$ cat src/rtl/ha_acc_pkg.sv
// Shared constants and types for the half-adder array accumulator.
package ha_acc_pkg;

    localparam int NUM_GROUPS = 4;
    localparam int B_W        = 7;
    localparam int T_W        = 9;
    localparam int ACC_W      = 17;
    localparam int GRP_W      = $clog2(NUM_GROUPS);

    typedef enum logic [1:0] {
        IDLE = 2'd0,
        ACC  = 2'd1,
        DONE = 2'd2
    } state_t;

endpackage

$ cat src/rtl/ha_row_weight.sv
// Combinational row weighting: (t + 4*b) scaled by 4^grp_idx, zero-extended to ACC_W.
module ha_row_weight
    import ha_acc_pkg::*;
(
    input  logic [B_W-1:0]   b,
    input  logic [T_W-1:0]   t,
    input  logic [GRP_W-1:0] grp_idx,
    output logic [ACC_W-1:0] row
);

    logic [ACC_W-1:0] base;

    assign base = ACC_W'(t) + (ACC_W'(b) << 2);
    assign row  = base << {grp_idx, 1'b0};

endmodule

$ cat src/rtl/ha_array_accumulator.sv
// Captures four (b, t) row-pair groups in one beat and sums them one group per cycle.
// Result held on a valid/ready output; no new capture until the product is taken.
module ha_array_accumulator
    import ha_acc_pkg::*;
(
    input  logic             clk,
    input  logic             rst,
    input  logic             in_valid,
    output logic             in_ready,
    input  logic [B_W-1:0]   ha_array_0_b,
    input  logic [T_W-1:0]   ha_array_0_t,
    input  logic [B_W-1:0]   ha_array_1_b,
    input  logic [T_W-1:0]   ha_array_1_t,
    input  logic [B_W-1:0]   ha_array_2_b,
    input  logic [T_W-1:0]   ha_array_2_t,
    input  logic [B_W-1:0]   ha_array_3_b,
    input  logic [T_W-1:0]   ha_array_3_t,
    output logic             out_valid,
    input  logic             out_ready,
    output logic [ACC_W-1:0] prod
);

    state_t             state_q, state_d;
    logic [ACC_W-1:0]   acc_q, acc_d;
    logic [ACC_W-1:0]   prod_q, prod_d;
    logic [GRP_W-1:0]   grp_idx_q, grp_idx_d;
    logic               out_valid_q, out_valid_d;
    logic [B_W-1:0]     b_q [NUM_GROUPS];
    logic [B_W-1:0]     b_d [NUM_GROUPS];
    logic [T_W-1:0]     t_q [NUM_GROUPS];
    logic [T_W-1:0]     t_d [NUM_GROUPS];

    logic [B_W-1:0]     b_sel;
    logic [T_W-1:0]     t_sel;
    logic [ACC_W-1:0]   row;
    logic [ACC_W-1:0]   sum;
    logic               last_grp;

    // Single weighting unit shared across groups through the captured-vector mux.
    assign b_sel = b_q[grp_idx_q];
    assign t_sel = t_q[grp_idx_q];

    ha_row_weight u_row_weight (
        .b       (b_sel),
        .t       (t_sel),
        .grp_idx (grp_idx_q),
        .row     (row)
    );

    assign sum       = acc_q + row;
    assign last_grp  = (grp_idx_q == GRP_W'(NUM_GROUPS - 1));
    assign in_ready  = (state_q == IDLE);
    assign out_valid = out_valid_q;
    assign prod      = prod_q;

    always_comb begin
        state_d     = state_q;
        acc_d       = acc_q;
        prod_d      = prod_q;
        grp_idx_d   = grp_idx_q;
        out_valid_d = out_valid_q;
        b_d         = b_q;
        t_d         = t_q;
        case (state_q)
            IDLE: begin
                if (in_valid) begin
                    b_d[0]    = ha_array_0_b;
                    t_d[0]    = ha_array_0_t;
                    b_d[1]    = ha_array_1_b;
                    t_d[1]    = ha_array_1_t;
                    b_d[2]    = ha_array_2_b;
                    t_d[2]    = ha_array_2_t;
                    b_d[3]    = ha_array_3_b;
                    t_d[3]    = ha_array_3_t;
                    acc_d     = '0;
                    grp_idx_d = '0;
                    state_d   = ACC;
                end
            end
            ACC: begin
                acc_d = sum;
                // Index holds on the last group so it never wraps.
                if (last_grp) begin
                    prod_d      = sum;
                    out_valid_d = 1'b1;
                    state_d     = DONE;
                end else begin
                    grp_idx_d = grp_idx_q + 1'b1;
                end
            end
            DONE: begin
                if (out_ready) begin
                    out_valid_d = 1'b0;
                    state_d     = IDLE;
                end
            end
            default: begin
                state_d = IDLE;
            end
        endcase
    end

    always_ff @(posedge clk) begin
        if (rst) begin
            state_q     <= IDLE;
            acc_q       <= '0;
            prod_q      <= '0;
            grp_idx_q   <= '0;
            out_valid_q <= 1'b0;
            for (int i = 0; i < NUM_GROUPS; i++) begin
                b_q[i] <= '0;
                t_q[i] <= '0;
            end
        end else begin
            state_q     <= state_d;
            acc_q       <= acc_d;
            prod_q      <= prod_d;
            grp_idx_q   <= grp_idx_d;
            out_valid_q <= out_valid_d;
            b_q         <= b_d;
            t_q         <= t_d;
        end
    end

endmodule

$ cat config.mk
export PLATFORM = asap7
export DESIGN_NAME = ha_array_accumulator
export DESIGN_NICKNAME = d
export VERILOG_FILES = /design/src/rtl/ha_acc_pkg.sv /design/src/rtl/ha_row_weight.sv /design/src/rtl/ha_array_accumulator.sv
export SDC_FILE = /design/constraint.sdc
export NUM_CORES = 1
export LEC_CHECK = 0
export BUFFER_PORTS_ARGS = -buffer_cell BUFx2_ASAP7_75t_R
export CAP_MARGIN = 20
export CORE_ASPECT_RATIO = 1.1
export CORE_MARGIN = 1.5
export CORE_UTILIZATION = 40
export CORNER = WC
export CTS_CLUSTER_DIAMETER = 15
export DETAILED_ROUTE_END_ITERATION = 10
export HOLD_SLACK_MARGIN = 15.0
export PLACE_DENSITY = 0.59
export SLEW_MARGIN = 15
export SYNTH_ARGS = -nofsm -noshare
export SYNTH_HDL_FRONTEND = slang
export SYNTH_SLANG_ARGS = --single-unit
$ cat constraint.sdc
# times in ps, capacitances in fF
create_clock -name clk -period 985 [get_ports clk]
set_input_delay 98.5 -clock clk [delete_from_list [all_inputs] [get_ports clk]]
set_output_delay 98.5 -clock clk [all_outputs]
set_load 2 [all_outputs]
Yosys cells after proc, flatten, opt, wreduce, memory -nomap -nowiden

Cells that the tools add are included.

Output and inout port bits: 19
Input bits: 68
Word-level logic and storage cells: 53
Flip-flop bits (word level): 103

Add/sub/neg operators: 3
Reduce and logical (&&, ||, !) cells: 9
Multiplexer cells: 18
Shift-type cells: 1
Bitwise operators: 1
Magnitude comparators: 1
Equality and inequality tests: 7

Operators by type and width:

| operator            | count |
|---|---|
| $pmux 17 s2         | 1 |
| $bmux 9 s2          | 1 |
| $mux 9              | 2 |
| $add 17x17->17      | 1 |
| $mux 17             | 1 |
| $shl 17x3->17       | 1 |
| $bmux 7 s2          | 1 |
| $mux 7              | 2 |
| $add 9x9->10        | 1 |
| $mux 2              | 5 |
| $reduce_and 3->1    | 3 |
| $ne 2x2->1 const B  | 4 |
| $pmux 2 s3          | 1 |
| $reduce_and 2->1    | 3 |
| $eq 2x2->1 const B  | 2 |
| $pmux 2 s2          | 1 |
| $reduce_bool 2->1   | 2 |
| $ge 3x3->1 const B  | 1 |
| $not 2->3           | 1 |
| $add 2x1->2 const B | 1 |
| $eq 2x1->1 const B  | 1 |
| $logic_not 2->1     | 1 |
| $mux 1              | 2 |
| $pmux 1 s2          | 1 |

Logic depth before layout (Yosys ltp)

Gate-level depths: netlist of the first run.

Word-level depth: 8
Mapped depth: 24
Gate-level depth less buffers: 21

By module

Synthesis of the first run repeated with hierarchy kept, for this count alone.

Cell total of the unflattened synthesis: 854
Area total of the unflattened synthesis: 102.060 sq um

Modules (own cells, without submodules):

| module               | cells each | area each (sq um) | sequential area each (sq um) | instances |
|---|---|---|---|---|
| ha_array_accumulator | 761        | 91.519            | 30.035                       | 1 |
| ha_row_weight        | 93         | 10.541            | 0.000                        | 1 |

Worst setup path after synthesis of the first run

No wires, ideal clock.

Kind: reg-to-reg
Start: reg grp_idx_q[0]
End: reg acc_q[16]
Data arrival time: 1026.6 ps
Setup time: 27.6 ps
Stages on the path, launching flop included: 25
Setup slack: -69.1 ps
Path buffers: 3
Period minus slack after synthesis: 1054.1 ps
Required time: 957.4 ps
Cell sequence: DFFHQNx1 BUFx6f AND2x2 AO211x2 AO22x2 INVx2 FAx1 INVx1 AO21x1 AND3x1 OR3x1 AO32x1 BUFx2 FAx1 INVx1 FAx1 INVx1 MAJx2 MAJx2 AND3x1 OA211x2 AO21x2 OAI21x1 AO32x1 BUFx2

Cells in the longest elaborated chain, start to end: 8
Elaborated cells between the ends (all ways): 11
Classes of those cells: add/sub: 2; shift: 1; mux: 7; bitwise: 1

RTL lines:

| element                                                                    | RTL line                                               | RTL |
|---|---|---|
| start, declared                                                            | ha_array_accumulator.sv:26                             | `logic [GRP_W-1:0] grp_idx_q, grp_idx_d;` |
| start signal, assigned                                                     | ha_array_accumulator.sv:118                            | `grp_idx_q <= grp_idx_d;` |
| $not 2->3 (implied by the code)                                            | ha_array_accumulator.sv:40, ha_array_accumulator.sv:41 |  |
| $bmux 9 s2 / $bmux 7 s2 (equally long branches)                            | ha_array_accumulator.sv:41, ha_array_accumulator.sv:40 |  |
| $mux 9 (implied by the code) / $mux 7 (equally long branches) (2 in a row) | ha_array_accumulator.sv:41, ha_array_accumulator.sv:40 |  |
| $add 9x9->10                                                               | ha_row_weight.sv:13                                    | `assign base = ACC_W'(t) + (ACC_W'(b) << 2);` |
| $shl 17x3->17 *                                                            | ha_row_weight.sv:14                                    | `assign row = base << {grp_idx, 1'b0};` |
| $add 17x17->17 *                                                           | ha_array_accumulator.sv:50                             | `assign sum = acc_q + row;` |
| $pmux 17 s2 *                                                              | ha_array_accumulator.sv:64                             | `case (state_q)` |
| end signal, assigned                                                       | ha_array_accumulator.sv:106                            | `acc_q <= '0;` |
| end signal, assigned                                                       | ha_array_accumulator.sv:116                            | `acc_q <= acc_d;` |
| end, declared                                                              | ha_array_accumulator.sv:24                             | `logic [ACC_W-1:0] acc_q, acc_d;` |

Every way passes the cells marked *; elsewhere a longest branch is shown, timed or not. The select of a mux whose other input is x is not followed.
A chain may end at the register's enable or synchronous reset.

Worst setup path in the final report of the first run

Start: reg grp_idx_q[0]
End: reg acc_q[15]

Same word-level chain as after synthesis.

==> results of run 1 <==
[per-stage QoR]
stage	hold WS [ps]	area, um^2	setup WS, ps	power (mW)	TNS [ps]
detailed placement	92.8	109	-15.2	0.215	-91.1
global route	24.0	112	-37.6	0.281	-308
CTS	27.5	112	-6.68	0.272	-21.5
floorplan	84.0	107	-55.7	0.207	-263
finish	30.7	112	-9.11	0.271	-21.3
global placement	90.9	109	-9.40	0.215	-42.0
[cell usage after synthesis, types with 13 or more instances]
cell type | n | share of area
OA211x2 | 100 | 0.11
DFFHQNx1 | 103 | 0.28
NAND2x1 | 90 | 0.074
AOI211x1 | 25 | 0.041
AND3x1 | 13 | 0.011
OR3x1 | 32 | 0.026
OR2x2 | 16 | 0.013
INVx1 | 53 | 0.022
OA21x2 | 16 | 0.015
NOR2x1 | 14 | 0.011
AO211x2 | 27 | 0.059
AND2x2 | 56 | 0.046
AO21x1 | 30 | 0.025
BUFx2 | 120 | 0.082
XNOR2x2 | 15 | 0.023
[routing by layer]
layer / vias up / wire length (um) / global-route usage
M1: 2905 / - / -
M2: 3943 / 872 / 0.154
M3: 254 / 1120 / 0.148
M4: 60 / 111 / 0.0149
M5: 2 / 77 / 0.0212
M6: 0 / 0 / 0
M7: - / 0 / 0
[power groups by stage]
stage / clock network [mW] / logic, mW / registers, mW
after floorplan: 0 / 0.0921 / 0.115
after global placement: 0 / 0.0996 / 0.116
after detailed placement: 0 / 0.0997 / 0.116
after CTS: 0.0600 / 0.101 / 0.112
after global routing: 0.0632 / 0.106 / 0.112
final: 0.0591 / 0.101 / 0.111
[flip-flops by register name, indices dropped and copies added (netlist names)]
signal,count
state_q,2
prod,17
t_q,36
b_q,28
acc_q,17
out_valid,1
grp_idx_q,2
[cell families after synthesis]
family / after synthesis / synth area share
simple gates: 254 / 0.217
flops: 103 / 0.281
buf+inv: 189 / 0.123
compound gates: 256 / 0.329
xor+xnor: 21 / 0.0320
fa+ha+maj: 11 / 0.0176
[worst paths after layout]
path,start,end,slack [ps]
hold / removal,out_ready,state_q[1],31
setup / recovery,grp_idx_q[0],acc_q[15],-9
setup reg to reg,grp_idx_q[0],acc_q[15],-9
hold reg to reg,acc_q[12],acc_q[12],92
[area by class of cell]
type / count / area [um^2] / share of cell area
timing repair buffer: 134 / 10.1 / 0.0897
sequential: 103 / 30.1 / 0.267
clock inverter: 5 / 0.948 / 0.00843
tap: 126 / 3.67 / 0.0327
clock buffer: 11 / 1.33 / 0.0118
inverter: 56 / 2.60 / 0.0231
multi-input combinational: 542 / 63.7 / 0.567
[worst max-delay path: stages (launching register included)]
cell,delay [ps]
DFFHQNx2,110
BUFx6f,42
AND2x4,31
AO211x2,39
AO22x2,46
INVx2,18
FAx1,31
BUFx3,38
OR3x1,49
AND3x1,35
OR3x1,48
AO32x1,57
FAx1,35
INVx1,40
OA31x2,48
OA31x2,40
OR5x1,83
OA211x2,62
OR4x1,59
XNOR2x1,37
OAI22x1,22
[what timing repair did]
item                                    4_1_cts  5_1_grt
setup buffers                                 4        2
gates cloned                                  0        1
endpoints found under the setup margin        9       12
pin swaps                                     5        5
gates resized for setup                       4        2
==> flow_summary.yaml, run 1 <==
status:
  status: "complete, but fails checks"
  violations: "negative setup slack"
floorplan:
  coreArea_um2: 265
  dieArea_um2: 374
  chipWidth_um: 18.6
  io_pins: 87
  rows: 63
  die_y_um: 20.1
  start_util: 0.403
synthesis:
  async_flop_share: 0
  synth_flop_cell: "DFFHQNx1"
  synth-seq-cells: 103
  ys_seq_area_frac: 0.281
  syn_area_um2: 107
  ys_warn_count: 1
  syn-instance-count: 834
  synth_fp_nets: 908
  synth.distinct_cells: 47
  synth.avg_cell_area_um2: 0.128
power:
  p_leak_nw: 1340
  p_switching_uw: 90.5
  pwr_density_cell_nw_per_um2: 2410
  p_clk_frac: 0.218
  seq_power_share: 0.411
  vdd_drop_max_mv: 0.908
  switching_share: 0.334
  pwr-share-comb: 0.372
  p_int_uw: 179
worst_setup_path:
  arrival_ps: 1071
  path_max_fanout: 6
  path_class: "flip-flop to flip-flop"
  r2r_cells: 20
  cp.required_ps: 1062
  endpoint_kind: "flip-flop"
  start_kind: "flip-flop"
final_layout:
  layout_common_cells: "BUFx2, DFFHQNx1, OA211x2"
  fin_cells: 977
  layout_commonest_cell: "BUFx2"
  antennaDiodeCount: 0
  nFillCells: 1384
  post-route-util: 0.425
  area_growth_pct: 5.34
  drive_above_1_share: 0.483
  num-nets-final: 920
global_routing:
  grt_pass1_wl_mm: 3.39
  grt_max_degree: 75
  grt_pass1_vias: 6604
  grt_usage: 0.0699
  gr-total-overflow: 0
placed_design:
  finalWeightedCongestion: 0.582
  place_hpwl_mm: 1.69
  placedCellCount: 954
  port_buffers: 86
routing:
  drtPass1Iterations: 4
  drt-total-wl_mm: 2.19
  wire_per_inst_um: 2.24
  drt-initial-drc-count: 160
  drtAntennaViolNets: 0
  vias_per_cell: 7.33
  drc_errors: 0
  vias: 7164
job:
  max_cap_viol_count: 0
clock_tree:
  cts_tree: "done"
  cts_num_sinks: 103
  htreeDepth: 3
  numCtsBuffers: 9
  cts_root_buffer: "BUFx4"
  cts.path.max_buffers: 2
  insertion_delay_ps: 101
  cts_hold_buffers: 0
  path_clk_slew_ps: 49
min_path:
  min-delay-path-class: "input port to flip-flop"
  hold_depth: 3
timing:
  drv_slew: 0
  setup_viol: 6
  rsz0062_at_grt: "yes"
  finalCriticalPeriod_ps: 994
  max_freq_mhz: 1010
  period_share: 1.01
  layout_setup_ws_ps: -9.11
  hold_viol: 0
  clock_skew_ps: 7.84
  worstMarginPinSlew_ps: 265
  maxSlewHeadroom: 0.171
Note: power is estimated with default switching activity, not from simulation.
==> run 2, diff against run 1 <==
--- a/config.mk
+++ b/config.mk
@@ -15,6 +15,7 @@
 export DETAILED_ROUTE_END_ITERATION = 10
 export HOLD_SLACK_MARGIN = 15.0
 export PLACE_DENSITY = 0.59
+export SETUP_SLACK_MARGIN = 10.0
 export SLEW_MARGIN = 15
 export SYNTH_ARGS = -nofsm -noshare
 export SYNTH_HDL_FRONTEND = slang
==> flow_summary.yaml, run 2 (same netlist as run 1, synthesis figures left out) <==
routing:
  vias: 7158
  drtAntennaViolNets: 0
  drt-initial-drc-count: 172
  drc_errors: 0
  vias_per_cell: 7.33
  wire_per_inst_um: 2.23
  drt-total-wl_mm: 2.18
  drtPass1Iterations: 5
final_layout:
  largest_reg_flops: 36
  fin_area_um2: 112
  area_growth_pct: 5.23
  multi_input_area_um2: 63.7
  antennaDiodeCount: 0
  nFillCells: 1389
  drive_above_1_share: 0.482
  layout_commonest_cell: "BUFx2"
  largest-register: "t_q"
  post-route-util: 0.425
  num-nets-final: 921
  reg_top3: "t_q (36), b_q (28)"
  ff_latch_area_um2: 30.1
  layout_common_cells: "BUFx2, DFFHQNx1, OA211x2"
floorplan:
  dieArea_um2: 374
  rows: 63
  die_y_um: 20.1
  io_pins: 87
  coreArea_um2: 265
  chipWidth_um: 18.6
  start_util: 0.403
timing:
  hold_viol: 0
  worstMarginPinSlew_ps: 239
  maxSlewHeadroom: 0.254
  tns_ps: 0
  clock_skew_ps: 7.98
  max_freq_mhz: 1020
  period_share: 0.999
  setup_viol: 0
  finalCriticalPeriod_ps: 984
  layout_setup_ws_ps: 0.804
  rsz0062_at_grt: "yes"
  drv_slew: 0
worst_setup_path:
  cp_slowest_cell: "DFFHQNx2"
  cp_cell_sequence: "BUFx6f, AND2x2, AO211x2, AO22x2, INVx2, FAx1, BUFx3, OR3x1, AND3x1, OR3x1, AO32x1, FAx1, INVx1, FAx1, INVx1, MAJx2, MAJx2, AND3x2, OA211x2, AO21x2, OAI21x1, AO32x1"
  path_class: "flip-flop to flip-flop"
  max_stage_delay_ps: 111
  cp_common_cell: "FAx1"
  worst-path-buf-inv: 5
  endpoint_kind: "flip-flop"
  arrival_ps: 1063
  start_kind: "flip-flop"
  path_max_fanout: 6
  cp.required_ps: 1063
  cpLargestDelayFamily: "compound AO/OA/AOI/OAI gates"
placed_design:
  finalWeightedCongestion: 0.581
  port_buffers: 86
  dp_slack_ps: -6.41
  placed_cell_area_um2: 110
  place_hpwl_mm: 1.70
global_routing:
  gr-total-overflow: 0
  grt_usage: 0.0700
  grt_max_degree: 89
  grt-busiest-layer: "M2"
  grt_pass1_vias: 6677
  gr-usage-m2: 0.151
  m4_usage: 0.0182
  m3_usage: 0.149
  grt_pass1_wl_mm: 3.40
power:
  power_uw: 272
  pwr_density_cell_nw_per_um2: 2420
  p_leak_nw: 1340
  vdd_drop_max_mv: 0.994
clock_tree:
  cts_num_sinks: 103
  cts_root_buffer: "BUFx4"
  cts.path.max_buffers: 2
  htreeDepth: 3
  cts_tree: "done"
  insertion_delay_ps: 102
  numCtsBuffers: 9
  cts_hold_buffers: 0
  path_clk_slew_ps: 48
status:
  status: "complete, no violations"
min_path:
  min-delay-path-class: "input port to flip-flop"
job:
  max_cap_viol_count: 0
==> run 2: cell types whose count changed in the layout (fill, tap and decap cells not counted), sizes merged <==
cell     change
BUF          +1
CKINVDC      -1
==> run 2: cell type report <==
type | instances | area share
Timing Repair Buffer | 135 | 0.0907
Clock buffer | 11 | 0.0131
Sequential cell | 103 | 0.268
Tap cell | 126 | 0.0327
Inverter | 56 | 0.0231
Clock inverter | 4 | 0.00571
Multi-Input combinational cell | 542 | 0.567
==> run 2: timing repair <==
item	4_1_cts	5_1_grt
gates cloned	1	0
setup endpoints to repair	7	12
pin swaps	8	3
setup buffers	6	1
hold endpoints to repair	0	0
gates resized for setup	1	0
==> run 2: power by group <==
| part | switching [mW] | internal [mW] | leakage (nW) |
|---|---|---|---|
| registers | 0.00568 | 0.105 | 281 |
| logic | 0.0489 | 0.0516 | 1030 |
| clock network | 0.0348 | 0.0247 | 34.0 |
| total | 0.0893 | 0.182 | 1340 |
==> run 2: final timing paths <==
path / startpoint / end / slack (ps) / depth (start not counted)
max: grp_idx_q[0] / acc_q[16] / 0.8 / 22
min reg2reg: acc_q[11] / acc_q[11] / 92 / 1
max reg2reg: grp_idx_q[0] / acc_q[16] / 0.8 / 22
min: out_ready / state_q[1] / 31 / 3
==> run 2: routing by layer <==
layer	vias up	wire, um
M6	0	0
M5	0	76
M1	2907	-
M4	74	115
M7	-	0
M2	3920	872
M3	257	1120
==> run 2: through the flow <==
| stage | cells | hold WS, ps |
|---|---|---|
| 6_report | 977 | 31.4 |
| 3_3_place_gp | 954 | 92.1 |
| 5_1_grt | 977 | 26.5 |
| 3_5_place_dp | 954 | 92.6 |
| 4_1_cts | 976 | 27.1 |
| 2_1_floorplan | 834 | 84.0 |
==> run 2: worst min-delay path, cell delays in order <==
cell     delay [ps]
BUFx2            22
OR3x1            25
AOI21x1          13
==> run 3, diff against run 2 <==
--- a/config.mk
+++ b/config.mk
@@ -14,7 +14,7 @@
 export CTS_CLUSTER_DIAMETER = 15
 export DETAILED_ROUTE_END_ITERATION = 10
 export HOLD_SLACK_MARGIN = 15.0
-export PLACE_DENSITY = 0.59
+export PLACE_DENSITY = 0.62
 export SETUP_SLACK_MARGIN = 10.0
 export SLEW_MARGIN = 15
 export SYNTH_ARGS = -nofsm -noshare
==> flow_summary.yaml, run 3 (same netlist as run 1, synthesis figures left out) <==
routing:
  drt-total-wl_mm: 2.19
  vias_per_cell: 7.28
  m3_length_mm: 1.12
  wl_m2_um: 842
  drt-initial-drc-count: 150
  dr_wl_m4_um: 124
  drtPass1Iterations: 4
  drc_errors: 0
  drtAntennaViolNets: 0
  wire_per_inst_um: 2.24
  vias: 7132
worst_setup_path:
  start_kind: "flip-flop"
  cp.depth: 20
  cp_cell_sequence: "BUFx6f, AND2x4, AO211x2, BUFx2, OA211x2, OR3x1, OA211x2, FAx1, FAx1, FAx1, INVx1, FAx1, INVx1, MAJx2, MAJx2, AND3x2, OA211x2, AO21x2, OAI21x1, AO32x1"
  r2r_cells: 20
  path_max_fanout: 5
  critPathLaunch: "grp_idx_q[0]"
  cp_common_cell: "FAx1"
  max_stage_delay_ps: 112
  worst-path-buf-inv: 4
  endpoint_kind: "flip-flop"
  path_class: "flip-flop to flip-flop"
  cpLargestDelayFamily: "compound AO/OA/AOI/OAI gates"
  worstReg2RegStart: "grp_idx_q[0]"
  cp_slowest_cell: "DFFHQNx2"
  arrival_ps: 1052
  cp.required_ps: 1064
placed_design:
  placed_cell_area_um2: 110
  finalWeightedCongestion: 0.578
  place_hpwl_mm: 1.69
  dp_slack_ps: 8.62
  port_buffers: 86
power:
  pwr_density_cell_nw_per_um2: 2400
  p_leak_nw: 1350
  vdd_drop_max_mv: 0.724
min_path:
  hold_depth: 3
  hp-start: "out_ready"
  min-delay-path-class: "input port to flip-flop"
clock_tree:
  cts_root_buffer: "BUFx4"
  htreeDepth: 3
  cts_num_sinks: 103
  cts_tree: "done"
  path_clk_slew_ps: 46
  numCtsBuffers: 9
  cts.path.max_buffers: 2
  insertion_delay_ps: 100
  cts_hold_buffers: 0
global_routing:
  grt_max_degree: 86
  gr-total-overflow: 0
  grt_pass1_wl_mm: 3.38
  grt_pass1_vias: 6646
  grt_usage: 0.0697
timing:
  tns_ps: 0
  layout_setup_ws_ps: 12.2
  rsz0062_at_grt: "yes"
  drv_slew: 0
  hold_viol: 0
  clock_skew_ps: 6.86
  worstMarginPinSlew_ps: 253
  period_share: 0.988
  maxSlewHeadroom: 0.209
  setup_viol: 0
  max_freq_mhz: 1030
  hold-worst-slack_ps: 33.7
  finalCriticalPeriod_ps: 973
floorplan:
  chipWidth_um: 18.6
  start_util: 0.403
  coreArea_um2: 265
  die_y_um: 20.1
  dieArea_um2: 374
  rows: 63
  io_pins: 87
final_layout:
  antennaDiodeCount: 0
  largest-register: "t_q"
  reg_top3: "t_q (36), b_q (28)"
  drive_above_1_share: 0.486
  layout_common_cells: "BUFx2, DFFHQNx1, OA211x2"
  post-route-util: 0.425
  area_growth_pct: 5.45
  layout_commonest_cell: "BUFx2"
  nFillCells: 1372
  num-nets-final: 923
  largest_reg_flops: 36
  fin_area_um2: 113
job:
  max_cap_viol_count: 0
status:
  status: "complete, no violations"
==> run 3: cell types whose count changed in the layout (fill, tap and decap cells not counted), sizes merged <==
| cell | before | now |
|---|---|---|
| INV | 59 | 60 |
| CKINVDC | 1 | 0 |
| BUF | 146 | 149 |
==> run 3: worst paths after layout <==
kind | endpoint | slack (ps)
min reg2reg | acc_q[11] | 91
min | state_q[1] | 34
max | acc_q[16] | 12
max reg2reg | acc_q[16] | 12
==> run 3: metrics by stage <==
step                      power (mW)  instances
after global routing           0.279        980
after floorplan                0.207        834
after global placement         0.217        957
after detailed placement       0.217        957
after CTS                      0.269        974
final                          0.270        980
==> run 3: layout make-up <==
| class | count | area (um^2) | share of cell area |
|---|---|---|---|
| Multi-Input combinational cell | 542 | 63.8 | 0.567 |
| Sequential cell | 103 | 30.1 | 0.267 |
| Timing Repair Buffer | 136 | 10.5 | 0.0933 |
| Tap cell | 126 | 3.67 | 0.0326 |
| Inverter | 56 | 2.65 | 0.0236 |
| Clock buffer | 13 | 1.43 | 0.0127 |
| Clock inverter | 3 | 0.292 | 0.00259 |
| Timing Repair inverter | 1 | 0.0875 | 0.000777 |
==> run 3: worst register-to-register path, stage delays in order (launching register included) <==
cell and delay, ps:
DFFHQNx2 112, BUFx6f 41, AND2x4 28, AO211x2 36
BUFx2 31, OA211x2 58, OR3x1 45, OA211x2 61
FAx1 51, FAx1 52, FAx1 43, INVx1 42
FAx1 51, INVx1 21, MAJx2 41, MAJx2 41
AND3x2 30, OA211x2 55, AO21x2 50, OAI21x1 20
AO32x1 45
==> run 3: power by group <==
group	internal (mW)	switching [mW]
clock	0.0214	0.0335
sequential	0.105	0.00583
combinational	0.0526	0.0495
==> run 3: routing by layer <==
layer | part of all wire | global-route usage
M2 | 0.38 | 0.149
M3 | 0.51 | 0.146
M4 | 0.057 | 0.0165
M5 | 0.046 | 0.0262
M7 | 0 | 0
M6 | 0 | 0
==> run 3: what timing repair did <==
action                                  in CTS  in global routing
gates resized for setup                      0                  8
pin swaps                                    2                 13
setup buffers                                1                  4
gates cloned                                 0                  2
endpoints found under the setup margin       4                 14
